===== config.mk =====
export PLATFORM = ihp-sg13g2
export DESIGN_NAME = chain_deserializer
export DESIGN_NICKNAME = d
export VERILOG_FILES = /design/src/rtl/chain_pkg.sv /design/src/rtl/chain_word_slot.sv /design/src/rtl/chain_deserializer.sv
export SDC_FILE = /design/constraint.sdc
export NUM_CORES = 1
export LEC_CHECK = 0
export BUFFER_PORTS_ARGS = -buffer_cell sg13g2_buf_2
export CAP_MARGIN = 20
export CELL_PAD_IN_SITES_DETAIL_PLACEMENT = 1
export CELL_PAD_IN_SITES_GLOBAL_PLACEMENT = 1
export CORE_MARGIN = 20
export CORE_UTILIZATION = 35
export CTS_CLUSTER_DIAMETER = 80
export DETAILED_ROUTE_END_ITERATION = 8
export GPL_TIMING_DRIVEN = 0
export PLACE_DENSITY = 0.65
export SLEW_MARGIN = 5
export SYNTH_ARGS = -nofsm -noshare
export SYNTH_HDL_FRONTEND = slang
export SYNTH_SLANG_ARGS = --single-unit

===== constraint.sdc =====
create_clock -name clk -period 0.84 [get_ports clk]
set_input_delay 0.168 -clock clk [delete_from_list [all_inputs] [get_ports clk]]
set_output_delay 0.168 -clock clk [all_outputs]
set_load 0.1 [all_outputs]

===== src/rtl/chain_pkg.sv =====
// Shared types and default parameters for the chain deserializer and its output slot.
// Purely declarative: no logic, no latency, no flow control.
package chain_pkg;

    typedef enum logic {
        HUNT   = 1'b0,
        LOCKED = 1'b1
    } chain_state_t;

    localparam int             CHAIN_WORD_W      = 8;
    localparam logic [7:0]     CHAIN_SYNC        = 8'hA5;
    localparam int             CHAIN_FRAME_WORDS = 4;

endpackage


===== src/rtl/chain_word_slot.sv =====
// One-entry valid/ready holding register; a load becomes valid on the same edge.
// A load into a busy slot (valid & !ready) is dropped and sets sticky overflow.
module chain_word_slot #(
    parameter int WIDTH = 8
) (
    input  logic             clk,
    input  logic             rst_n,
    input  logic             load,
    input  logic [WIDTH-1:0] load_data,
    input  logic             ready,
    input  logic             clear_ovf,
    output logic [WIDTH-1:0] data,
    output logic             valid,
    output logic             overflow
);

    logic slot_free;

    assign slot_free = !valid || ready;

    always_ff @(posedge clk or negedge rst_n) begin
        if (!rst_n) begin
            data     <= '0;
            valid    <= 1'b0;
            overflow <= 1'b0;
        end else begin
            if (load && slot_free) begin
                data  <= load_data;
                valid <= 1'b1;
            end else if (valid && ready) begin
                valid <= 1'b0;
            end

            // A drop on the same edge as a clear must still be reported.
            if (load && !slot_free) begin
                overflow <= 1'b1;
            end else if (clear_ovf) begin
                overflow <= 1'b0;
            end
        end
    end

endmodule


===== src/rtl/chain_deserializer.sv =====
// Sync-word hunt and word assembly over the chain stage's serial bit; word valid on the final-bit edge.
// Output is a one-entry slot: a word completing into a busy slot is dropped and flags overflow.
module chain_deserializer
    import chain_pkg::*;
#(
    parameter int               WIDTH       = CHAIN_WORD_W,
    parameter logic [WIDTH-1:0] SYNC_WORD   = CHAIN_SYNC,
    parameter int               FRAME_WORDS = CHAIN_FRAME_WORDS
) (
    input  logic             clk,
    input  logic             rst_n,
    input  logic             bit_in,
    input  logic             bit_en,
    input  logic             word_ready,
    input  logic             clear_ovf,
    output logic [WIDTH-1:0] word_data,
    output logic             word_valid,
    output logic             locked,
    output logic             overflow,
    output logic             frame_done
);

    localparam int BW  = $clog2(WIDTH);
    localparam int FW  = $clog2(WIDTH + 1);
    localparam int WCW = (FRAME_WORDS > 1) ? $clog2(FRAME_WORDS) : 1;

    localparam logic [BW-1:0]  BIT_LAST  = BW'(WIDTH - 1);
    localparam logic [FW-1:0]  FILL_MAX  = FW'(WIDTH);
    localparam logic [FW-1:0]  FILL_NEED = FW'(WIDTH - 1);
    localparam logic [WCW-1:0] WORD_LAST = WCW'(FRAME_WORDS - 1);

    chain_state_t     state;
    logic [WIDTH-2:0] shreg;
    logic [FW-1:0]    fill;
    logic [BW-1:0]    bit_cnt;
    logic [WCW-1:0]   word_cnt;

    logic [WIDTH-1:0] cand;
    logic             word_done;

    // Only the newest WIDTH-1 bits are kept; the incoming bit completes the window.
    assign cand      = {shreg, bit_in};
    assign word_done = bit_en && (state == LOCKED) && (bit_cnt == BIT_LAST);
    assign locked    = (state == LOCKED);

    always_ff @(posedge clk or negedge rst_n) begin
        if (!rst_n) begin
            state      <= HUNT;
            shreg      <= '0;
            fill       <= '0;
            bit_cnt    <= '0;
            word_cnt   <= '0;
            frame_done <= 1'b0;
        end else begin
            frame_done <= 1'b0;
            if (bit_en) begin
                shreg <= cand[WIDTH-2:0];
                case (state)
                    HUNT: begin
                        if (fill != FILL_MAX) begin
                            fill <= fill + FW'(1);
                        end
                        if ((fill >= FILL_NEED) && (cand == SYNC_WORD)) begin
                            state    <= LOCKED;
                            bit_cnt  <= '0;
                            word_cnt <= '0;
                        end
                    end
                    LOCKED: begin
                        if (bit_cnt == BIT_LAST) begin
                            bit_cnt <= '0;
                            if (word_cnt == WORD_LAST) begin
                                // Frame end: the next sync must be built from fresh bits.
                                state      <= HUNT;
                                fill       <= '0;
                                word_cnt   <= '0;
                                frame_done <= 1'b1;
                            end else begin
                                word_cnt <= word_cnt + WCW'(1);
                            end
                        end else begin
                            bit_cnt <= bit_cnt + BW'(1);
                        end
                    end
                    default: state <= HUNT;
                endcase
            end
        end
    end

    chain_word_slot #(
        .WIDTH (WIDTH)
    ) u_slot (
        .clk       (clk),
        .rst_n     (rst_n),
        .load      (word_done),
        .load_data (cand),
        .ready     (word_ready),
        .clear_ovf (clear_ovf),
        .data      (word_data),
        .valid     (word_valid),
        .overflow  (overflow)
    );

endmodule


; Word-level counts from Yosys, hierarchy flattened
; Cells that the tools add are included.
[word_totals]
latch_bits = 0
mem_bits_ro = 0
out_inout_bits = 12
ramBits = 0
word_cells = 59
memories = 0
reg_bits = 28
input_bits = 6
[op_classes]
n_lt_le_gt_ge = 1
n_mux = 23
n_addsub = 3
bitwise_logic = 1
shift = 0
n_div = 0
mul = 0
n_reduce_logical = 14
n_eq_ne = 8
[ops]
columns = operator, count
row1 = two-way mux 4 bit, 3
row2 = two-way mux 1 bit, 11
row3 = "== test 8 bit, second input constant", 1
row4 = one-hot mux 4 bit (2 select lines), 1
row5 = logical AND 1 bit, 6
row6 = two-way mux 2 bit, 3
row7 = two-way mux 3 bit, 2
row8 = one-hot mux 3 bit (2 select lines), 1
row9 = "adder 4 x 1 -> 4 bit, second input constant", 1
row10 = "greater-or-equal comparator 4 x 3 -> 1 bit, second input constant", 1
row11 = "!= test 2 x 1 -> 1 bit, second input constant", 2
row12 = "!= test 2 bit, second input constant", 2
row13 = "!= test 4 bit, second input constant", 1
row14 = one-hot mux 2 bit (2 select lines), 1
row15 = AND reduction 4 bit, 1
row16 = nonzero test 2 bit, 2
row17 = "adder 3 x 1 -> 3 bit, second input constant", 1
row18 = "== test 3 bit, second input constant", 1
row19 = AND reduction 3 bit, 1
row20 = "adder 2 x 1 -> 2 bit, second input constant", 1
row21 = "== test 2 bit, second input constant", 1
row22 = logical NOT 1 bit, 2
row23 = one-hot mux 1 bit (2 select lines), 1
row24 = AND reduction 2 bit, 1
row25 = other kinds (2), 2

; Longest topological paths before layout
; Gate-level depths: netlist of run 1.
[depth]
ltp_word = 5
depth_mapped = 6
mapped_depth_nobuf = 4

; Hierarchy
; From an unflattened synthesis of run 1, not the netlist that was laid out.
[hier_totals]
cells_unflattened = 119
area_unflattened_um2 = 2354.9
[modules_own_cells]
columns = mod, seq_area_each_um2, cells_each, n_inst, area_per_inst_um2
row1 = chain_deserializer, 881.8, 95, 1, 1663.7
row2 = chain_word_slot, 489.9, 24, 1, 691.3

; Worst setup path after synthesis of run 1
; Ideal clock, no wire load.
[synth_timing]
kind = register to register
from = register state (netlist: locked)
to = register u_slot.data[0]
n_path_buf = 1
setup_slack_ps = -290
required_time_ps = 714
stages_incl_launch_ff = 6
period_less_slack_ps = 1130
arrival_ps = 1004
setup_ps = 126
cell_sequence = dfrbpq_1 -> and2_1 -> nand2_2 -> nor2b_2 -> buf_8 -> mux2_1
[synth_between]
elab_chain_cells = 3
[synth_lines]
columns = item, line
row1 = from (decl), chain_deserializer.sv:32  ; chain_state_t state;
row2 = from (signal assigned), chain_deserializer.sv:48  ; state <= HUNT;
row3 = from (signal assigned), chain_deserializer.sv:64  ; state <= LOCKED;
row4 = from (signal assigned), chain_deserializer.sv:74  ; state <= HUNT;
row5 = logical AND 1 bit (2 in a row), chain_deserializer.sv:43  ; assign word_done = bit_en && (state == LOCKED) && (bit_cnt == BIT_LAST);
row6 = logical AND 1 bit, chain_word_slot.sv:27  ; if (load && slot_free) begin
row7 = to (signal assigned), chain_word_slot.sv:28  ; data <= load_data;
row8 = to (decl), chain_word_slot.sv:12  ; output logic [WIDTH-1:0] data,
; Every way passes these cells.
; A chain may end at the register's enable or synchronous reset.

; Worst setup path in the final report of run 1
[layout_timing]
from = register bit_cnt[2]
to = register fill[2]
[layout_between]
elab_chain_cells = 3
[layout_lines]
columns = item, line
row1 = from (decl), chain_deserializer.sv:35  ; logic [BW-1:0] bit_cnt;
row2 = from (signal assigned), chain_deserializer.sv:82  ; bit_cnt <= bit_cnt + BW'(1);
row3 = == test 3 bit, chain_deserializer.sv:70  ; if (bit_cnt == BIT_LAST) begin
row4 = != test 2 x 1 -> 1 bit (no source line), -
row5 = AND reduction 4 bit (no source line), -
row6 = to (signal assigned), chain_deserializer.sv:61  ; fill <= fill + FW'(1);
row7 = to (decl), chain_deserializer.sv:34  ; logic [FW-1:0] fill;
; Every way passes these cells.

==> results.yml, run 1 <==
grt:
  number_of_antenna_violations_at_the_first_check_in_global_routing: 0
  first_global_vias: 1013
  overflow: 0
  gr-usage-all-layers_pct: 3.92
  grt_start_max_net_pins: 9
  global_route_wire_length_before_repair_mm: 6.60
setup_path:
  worst-r2r-setup-slack_ns: -0.06
  cp.required_ns: 0.93
  timing.rr.end: "fill[2]$_DFFE_PN0P_"
  path_class: "flip-flop to flip-flop"
  worst-endpoint-arrival_ns: 0.99
  rr_worst_depth: 4
  timing.critical_path.fanout_max: 3
  critical_path.endpoint_type: "flip-flop"
  start_kind: "flip-flop"
  timing.rr.start: "bit_cnt[2]$_DFFE_PN0P_"
  worst_setup_path_startpoint: "bit_cnt[2]$_DFFE_PN0P_"
timing:
  fanout_violations: 0
  final_cycle_utilization_of_the_critical_path_pct: 107
  final_critical_path_setup_slack_ns: -0.0621
  timing.final.crit_period_ns: 0.902
  hold_violation_count_in_the_final_report: 0
  max_slew_margin_pct: 90.2
  timing.clock.skew_ns: 0.00592
  slew_violations: 0
  fmaxAchievable_mhz: 1110
  finalSetupViolations: 18
  timing_worst_slew_pin_value_ns: 0.247
  rsz0062_at_grt: "true"
route:
  antenna_violating_nets_post_route: 0
  wire_per_inst_microns: 25.2
  drt_first_pass_iters: 2
  violation_count_after_the_first_detailed_routing_iteration: 12
  avgViaCountPerCell: 5.72
  detail_route.wirelength_mm: 4.20
  detail_route.drc_violations: 0
  route.vias.total: 955
pwr:
  net-switching-power_uw: 747
  vdd_ir_drop_max_uv: 3570
  switching_power_as_a_share_of_total_power_pct: 22.5
  power.combinational.fraction_pct: 18.3
  leak_pwr_nw: 231
  power_density_nw_per_um2: 1170
  power.sequential.fraction_pct: 65.4
  power.internal_mw: 2.58
  clock_power_share_pct: 16.3
logic_synthesis:
  synth-seq-area-share_pct: 57.3
  synth.net_count: 128
  syn-cell-area_sq_um: 2390
  synthDistinctLibCells: 23
  synthesis.yosys.warnings: 1
  postSynthCellCount: 122
  syn_area_per_cell_sq_um: 19.6
  synth_seq_cells: 28
cells_and_area:
  layout-drive-gt1-share_pct: 26.9
  finish.cell_count_without_fillers: 167
  syn_to_final_growth_pct: 18.3
  diodes: 0
  layout.cell_area.non_filler_sq_um: 2830
  final_nets: 172
clock_network:
  clock_tree.htree_level_count: 2
  numClockSinks: 28
  tritoncts.num_buffers: 5
  path_clk_slew_ns: 0.05
  ctsLongestPathBuffers: 2
  cts_root_buffer: "sg13g2_buf_4"
  cts_tree: "done"
  clock_latency_ns: 0.20
die:
  tap_cells: 0
  die_h_microns: 123
  fp.dieW_microns: 123
  start_util_pct: 36.7
  coreArea_sq_um: 6520
  design.die.area_sq_um: 15100
  boundaryPins: 18
  num_rows: 21
status:
  failed_checks: "setup timing"
  outcome: "finished with violations"
place:
  post-place-cells: 144
  placed_area_sq_um: 2590
  gp_congestion: 0.495
  port-buffer-count: 16
  dp_hpwl_mm: 3.03
  place_ws_ns: -0.185
hold_path:
  holdPathEnd: "u_slot.overflow$_DFFE_PN0P_"
  hold_path_depth: 3
  hold_path_startpoint: "clear_ovf"
  worstHoldPathType: "input pin to flip-flop"
job:
  cap_violations: 0
==> cells in the mapped netlist <==
| cell | count | area [sq um] |
|---|---|---|
| sg13g2_and3_1 | 1 | 12.7 |
| sg13g2_dfrbpq_1 | 28 | 1370 |
| sg13g2_nor2b_1 | 6 | 54.4 |
| sg13g2_buf_8 | 2 | 47.2 |
| sg13g2_or2_1 | 1 | 9.07 |
| sg13g2_buf_2 | 1 | 9.07 |
| sg13g2_a21o_1 | 3 | 38.1 |
| sg13g2_mux2_1 | 16 | 290 |
| sg13g2_nand3_1 | 2 | 18.1 |
| sg13g2_a21oi_1 | 4 | 36.3 |
| sg13g2_nor2b_2 | 1 | 12.7 |
| sg13g2_and2_1 | 3 | 27.2 |
| sg13g2_nand2_2 | 1 | 10.9 |
| sg13g2_nand2b_1 | 5 | 45.4 |
| sg13g2_inv_1 | 7 | 38.1 |
| sg13g2_nand4_1 | 4 | 43.5 |
| sg13g2_a22oi_1 | 3 | 32.5 |
| sg13g2_a221oi_1 | 2 | 29.0 |
| sg13g2_nor3_1 | 3 | 27.2 |
| sg13g2_o21ai_1 | 12 | 109 |
| sg13g2_nor2_1 | 5 | 36.3 |
| sg13g2_nand2_1 | 11 | 79.8 |
| sg13g2_buf_4 | 1 | 14.5 |
==> layout by cell type, fill, tap and decap left out, types with 2 or more instances in the layout <==
master	n
sg13g2_buf_1	23
sg13g2_buf_2	17
sg13g2_mux2_1	16
sg13g2_dfrbpq_1	16
sg13g2_o21ai_1	12
sg13g2_dfrbpq_2	12
sg13g2_nand2_1	10
sg13g2_buf_4	7
sg13g2_inv_1	6
sg13g2_nand2b_1	5
sg13g2_nor2b_1	5
sg13g2_nand4_1	4
sg13g2_a21oi_1	4
sg13g2_nor2_1	4
sg13g2_and2_1	3
sg13g2_a21o_1	3
sg13g2_a22oi_1	3
sg13g2_nor3_1	3
sg13g2_buf_8	2
sg13g2_nor2b_2	2
sg13g2_nand3_1	2
sg13g2_nand2_2	2
sg13g2_a221oi_1	2
==> worst max-delay path: stages, from the launching register on <==
cell and delay [ns]:
sg13g2_dfrbpq_2 0.20, sg13g2_nand4_1 0.18, sg13g2_o21ai_1 0.18, sg13g2_nand2_1 0.11, sg13g2_a21o_1 0.13
==> cell type report <==
| class | instances | area (sq um) |
|---|---|---|
| Multi-Input combinational cell | 83 | 924 |
| Buffer | 4 | 70.8 |
| Fill cell | 450 | 3690 |
| Inverter | 7 | 43.5 |
| Timing Repair Buffer | 37 | 305 |
| Sequential cell | 28 | 1390 |
| Clock buffer | 8 | 94.3 |
==> per-stage QoR <==
| stage | TNS (ns) | hold slack, ns | utilization (%) | power, mW |
|---|---|---|---|---|
| 2_1_floorplan | -1.23 | 0.265 | - | 2.61 |
| 3_3_place_gp | -2.03 | 0.278 | 39.0 | 2.72 |
| 3_5_place_dp | -3.01 | 0.283 | 39.7 | 2.75 |
| 4_1_cts | -0.439 | 0.155 | 42.9 | 3.33 |
| 5_1_grt | -1.43 | 0.151 | 43.4 | 3.45 |
| 6_report | -0.374 | 0.161 | 43.4 | 3.32 |
==> sequential cells by signal (all words and copies together) (netlist names) <==
| signal | count |
|---|---|
| locked | 1 |
| u_slot.data | 8 |
| frame_done | 1 |
| fill | 4 |
| u_slot.valid | 1 |
| shreg | 7 |
| bit_cnt | 3 |
| u_slot.overflow | 1 |
| word_cnt | 2 |
==> per-layer routing <==
metal	vias up	routed length (microns)	GRT usage, %
Metal1	534	-	-
Metal2	419	2440	10.0
Metal3	2	1760	6.16
Metal4	0	4	0
Metal5	-	0	0
==> power groups by stage <==
stage | logic (mW) | registers (mW) | clock network [mW]
final | 0.608 | 2.18 | 0.542
after global routing | 0.653 | 2.19 | 0.604
after CTS | 0.596 | 2.18 | 0.559
after detailed placement | 0.560 | 2.19 | 0
after global placement | 0.542 | 2.18 | 0
after floorplan | 0.279 | 2.33 | 0
==> logic make-up after synthesis <==
logic type      synth area share, %
buf+inv                        4.55
mux                            12.1
flops                          57.3
simple gates                   15.8
compound gates                 10.2
==> worst max path at each step <==
stage	to	slack [ns]	cells after the start
finish	fill[2]$_DFFE_PN0P_	-0.06	4
global route	fill[2]$_DFFE_PN0P_	-0.13	4
CTS	fill[1]$_DFFE_PN0P_	-0.04	4
detailed placement	word_cnt[1]$_DFFE_PN0P_	-0.18	6
global placement	u_slot.data[0]$_DFFE_PN0P_	-0.14	5
floorplan	u_slot.data[0]$_DFFE_PN0P_	-0.12	5
==> timing repair <==
item / 4_1_cts / 5_1_grt
setup buffers: 11 / 4
pin swaps: 12 / 7
hold buffers: 0 / 0
hold endpoints to repair: 0 / 0
endpoints found under the setup margin: 19 / 19
gates resized for setup: 17 / 1
Note: power is estimated with default switching activity, not from simulation.
==> inputs of run 2 (changes only) <==
--- a/config.mk
+++ b/config.mk
@@ -5,6 +5,7 @@
 export SDC_FILE = /design/constraint.sdc
 export NUM_CORES = 1
 export LEC_CHECK = 0
+export ABC_AREA = 1
 export BUFFER_PORTS_ARGS = -buffer_cell sg13g2_buf_2
 export CAP_MARGIN = 20
 export CELL_PAD_IN_SITES_DETAIL_PLACEMENT = 1
@@ -14,7 +15,7 @@
 export CTS_CLUSTER_DIAMETER = 80
 export DETAILED_ROUTE_END_ITERATION = 8
 export GPL_TIMING_DRIVEN = 0
-export PLACE_DENSITY = 0.65
+export PLACE_DENSITY = 0.68
 export SLEW_MARGIN = 5
 export SYNTH_ARGS = -nofsm -noshare
 export SYNTH_HDL_FRONTEND = slang
==> results.yml, run 2 <==
pwr:
  power_density_nw_per_um2: 1420
  finalPower_mw: 4.27
  leak_pwr_nw: 194
  vdd_ir_drop_max_uv: 7300
cells_and_area:
  final_core_util_pct: 48.9
  mostFrequentLayoutCells: "sg13g2_nand2_1 (29), sg13g2_buf_1 (25), sg13g2_buf_2 (23), sg13g2_o21ai_1 (20), sg13g2_dfrbpq_1 (18)"
  final_nets: 206
  syn_to_final_growth_pct: 28.7
  fillerInstances: 432
  layout-drive-gt1-share_pct: 36.3
  mostFrequentLayoutCell: "sg13g2_nand2_1"
  finish.cell_count_without_fillers: 201
  largest_register_ff_count: 8
  diodes: 0
  max_flop_register: "u_slot.data"
  largestRegisters: "u_slot.data (8), shreg (7), fill (4)"
place:
  place_ws_ns: -0.392
  post-place-cells: 172
  dp_hpwl_mm: 3.19
  port-buffer-count: 17
  gp_congestion: 0.470
route:
  drt_first_pass_iters: 4
  wire_per_inst_microns: 23.5
  route.vias.total: 1103
  wirelength_metal2_mm: 2.74
  metal4RoutedLength_microns: 63
  detail_route.drc_violations: 0
  avgViaCountPerCell: 5.49
  violation_count_after_the_first_detailed_routing_iteration: 38
  antenna_violating_nets_post_route: 0
  detail_route.wirelength_mm: 4.71
  detailroute.wirelength.metal3_mm: 1.91
status:
  failed_checks: "setup timing"
  outcome: "finished with violations"
logic_synthesis:
  synthDistinctLibCells: 20
  yosys.cell_count.top_type: "sg13g2_nand2_1"
  synth_flop_cell: "sg13g2_dfrbpq_1"
  synth-seq-area-share_pct: 58.9
  synth.largest_area_cell: "sg13g2_dfrbpq_1"
  syn_area_per_cell_sq_um: 16.0
  postSynthCellCount: 146
  synthesis.yosys.warnings: 1
  yosys-top-cells-count: "sg13g2_nand2_1 (43), sg13g2_dfrbpq_1 (28), sg13g2_o21ai_1 (20)"
  syn-cell-area_sq_um: 2330
  synth_seq_cells: 28
  synth.top_cells.by_area: "sg13g2_dfrbpq_1 (59%), sg13g2_nand2_1 (13%), sg13g2_o21ai_1 (7.8%)"
  synth_top_area_share_pct: 58.9
  synth.net_count: 152
setup_path:
  critical_path.endpoint_type: "flip-flop"
  worst-endpoint-arrival_ns: 1.03
  timing.rr.start: "bit_cnt[0]$_DFFE_PN0P_"
  rr_worst_depth: 7
  worst-r2r-setup-slack_ns: -0.1
  worst_setup_path_startpoint: "bit_cnt[0]$_DFFE_PN0P_"
  start_kind: "flip-flop"
  timing.rr.end: "word_cnt[0]$_DFFE_PN0P_"
  timing.critical_path.fanout_max: 3
  cp.required_ns: 0.93
  path_class: "flip-flop to flip-flop"
clock_network:
  clock_latency_ns: 0.21
  path_clk_slew_ns: 0.06
  numClockSinks: 28
  ctsLongestPathBuffers: 2
  post_cts_hold_buffer_count: 0
  clock_tree.htree_level_count: 2
  cts_root_buffer: "sg13g2_buf_4"
  tritoncts.num_buffers: 5
  cts_tree: "done"
grt:
  grtUsagemetal4_pct: 0
  grt_util_metal2_pct: 11.5
  global_route_wire_length_before_repair_mm: 7.40
  grt_start_max_net_pins: 9
  gr-usage-metal3_pct: 7.23
  number_of_antenna_violations_at_the_first_check_in_global_routing: 0
  first_global_vias: 1202
  overflow: 0
  globalRoute.busiestLayer: "Metal2"
  gr-usage-all-layers_pct: 4.56
die:
  fp.dieW_microns: 122
  start_util_pct: 38.0
  boundaryPins: 18
  tap_cells: 0
  die_h_microns: 122
  num_rows: 20
  design.die.area_sq_um: 14800
  coreArea_sq_um: 6130
hold_path:
  hold_path_startpoint: "clear_ovf"
  holdPathEnd: "u_slot.overflow$_DFFE_PN0P_"
  worstHoldPathType: "input pin to flip-flop"
  hold_path_depth: 2
timing:
  fmaxAchievable_mhz: 1070
  slew_violations: 0
  rsz0062_at_grt: "true"
  final_critical_path_setup_slack_ns: -0.0952
  finalSetupViolations: 18
  fanout_violations: 0
  timing_worst_slew_pin_value_ns: 0.236
  max_slew_margin_pct: 90.6
  timing.final.crit_period_ns: 0.935
  hold_violation_count_in_the_final_report: 0
  final_cycle_utilization_of_the_critical_path_pct: 111
  timing.clock.skew_ns: 0.00704
job:
  cap_violations: 0
[run 2: changes by cell type after synthesis, sizes merged, moves of 2 or more]
cell | previous run | this run
o21ai | 12 | 20
and2 | 3 | 1
inv | 7 | 18
nor2b | 7 | 0
nand3 | 2 | 5
nand4 | 4 | 1
a21o | 3 | 0
nor2 | 5 | 9
mux2 | 16 | 1
a22oi | 3 | 1
nand2 | 12 | 46
a221oi | 2 | 0
[run 2: what timing repair did]
item                                    in CTS  in global routing
gates cloned                                 0                  0
gates resized for setup                     31                 13
pin swaps                                   14                 13
setup buffers                               16                  5
endpoints found under the setup margin      19                 28
[run 2: cell families (layout without fill, tap and decap cells)]
kind of cell	Yosys count	in the layout	synth area share [%]
multiplexers	1	1	0.857
buffers and inverters	22	77	6.54
AND/OR/NAND/NOR	69	69	23.3
AO/OA/AOI/OAI	26	26	10.4
flip-flops	28	28	58.9
[run 2: routing by layer]
metal	part of all wire (%)	vias up
Metal1	-	598
Metal3	41	12
Metal2	58	493
Metal5	0	-
Metal4	1.3	0
[run 2: per-stage QoR]
stage	TNS [ns]	instance area [sq um]	hold WS, ns
after floorplan	-1.80	2350	0.249
after global placement	-2.35	2510	0.278
after detailed placement	-7.22	2570	0.283
after CTS	-0.728	2910	0.0972
after global routing	-2.71	3000	0.0872
final	-1.21	3000	0.101
[run 2: area by class of cell]
cell class              instances  area (sq um)  area share [%]
repair buffers                 47           468            15.6
inverters                      18           105            3.51
plain buffers                   4          63.5            2.12
flip-flops and latches         28          1390            46.3
multi-input cells              96           878            29.3
clock buffers                   8          94.3            3.15
[run 2: worst max path at each step]
stage / slack, ns / cells after the start / end
after floorplan: -0.16 / 7 / u_slot.data[7]$_DFFE_PN0P_
after global placement: -0.19 / 5 / u_slot.data[7]$_DFFE_PN0P_
after detailed placement: -0.39 / 6 / u_slot.data[6]$_DFFE_PN0P_
after CTS: -0.08 / 7 / u_slot.data[7]$_DFFE_PN0P_
after global routing: -0.18 / 7 / u_slot.data[6]$_DFFE_PN0P_
final: -0.1 / 7 / word_cnt[0]$_DFFE_PN0P_
[run 2: critical path, stage by stage (launching register included)]
cell             delay, ns
sg13g2_dfrbpq_2       0.20
sg13g2_nand3_1        0.11
sg13g2_buf_2          0.12
sg13g2_a21oi_2        0.09
sg13g2_buf_2          0.11
sg13g2_buf_1          0.07
sg13g2_nand3_1        0.08
sg13g2_nand2_1        0.05
[run 2: where the power goes]
group	switching (mW)	total [mW]	internal, mW
clock network	0.308	0.569	0.261
logic	0.870	1.22	0.346
registers	0.150	2.49	2.34
total	1.33	4.27	2.94
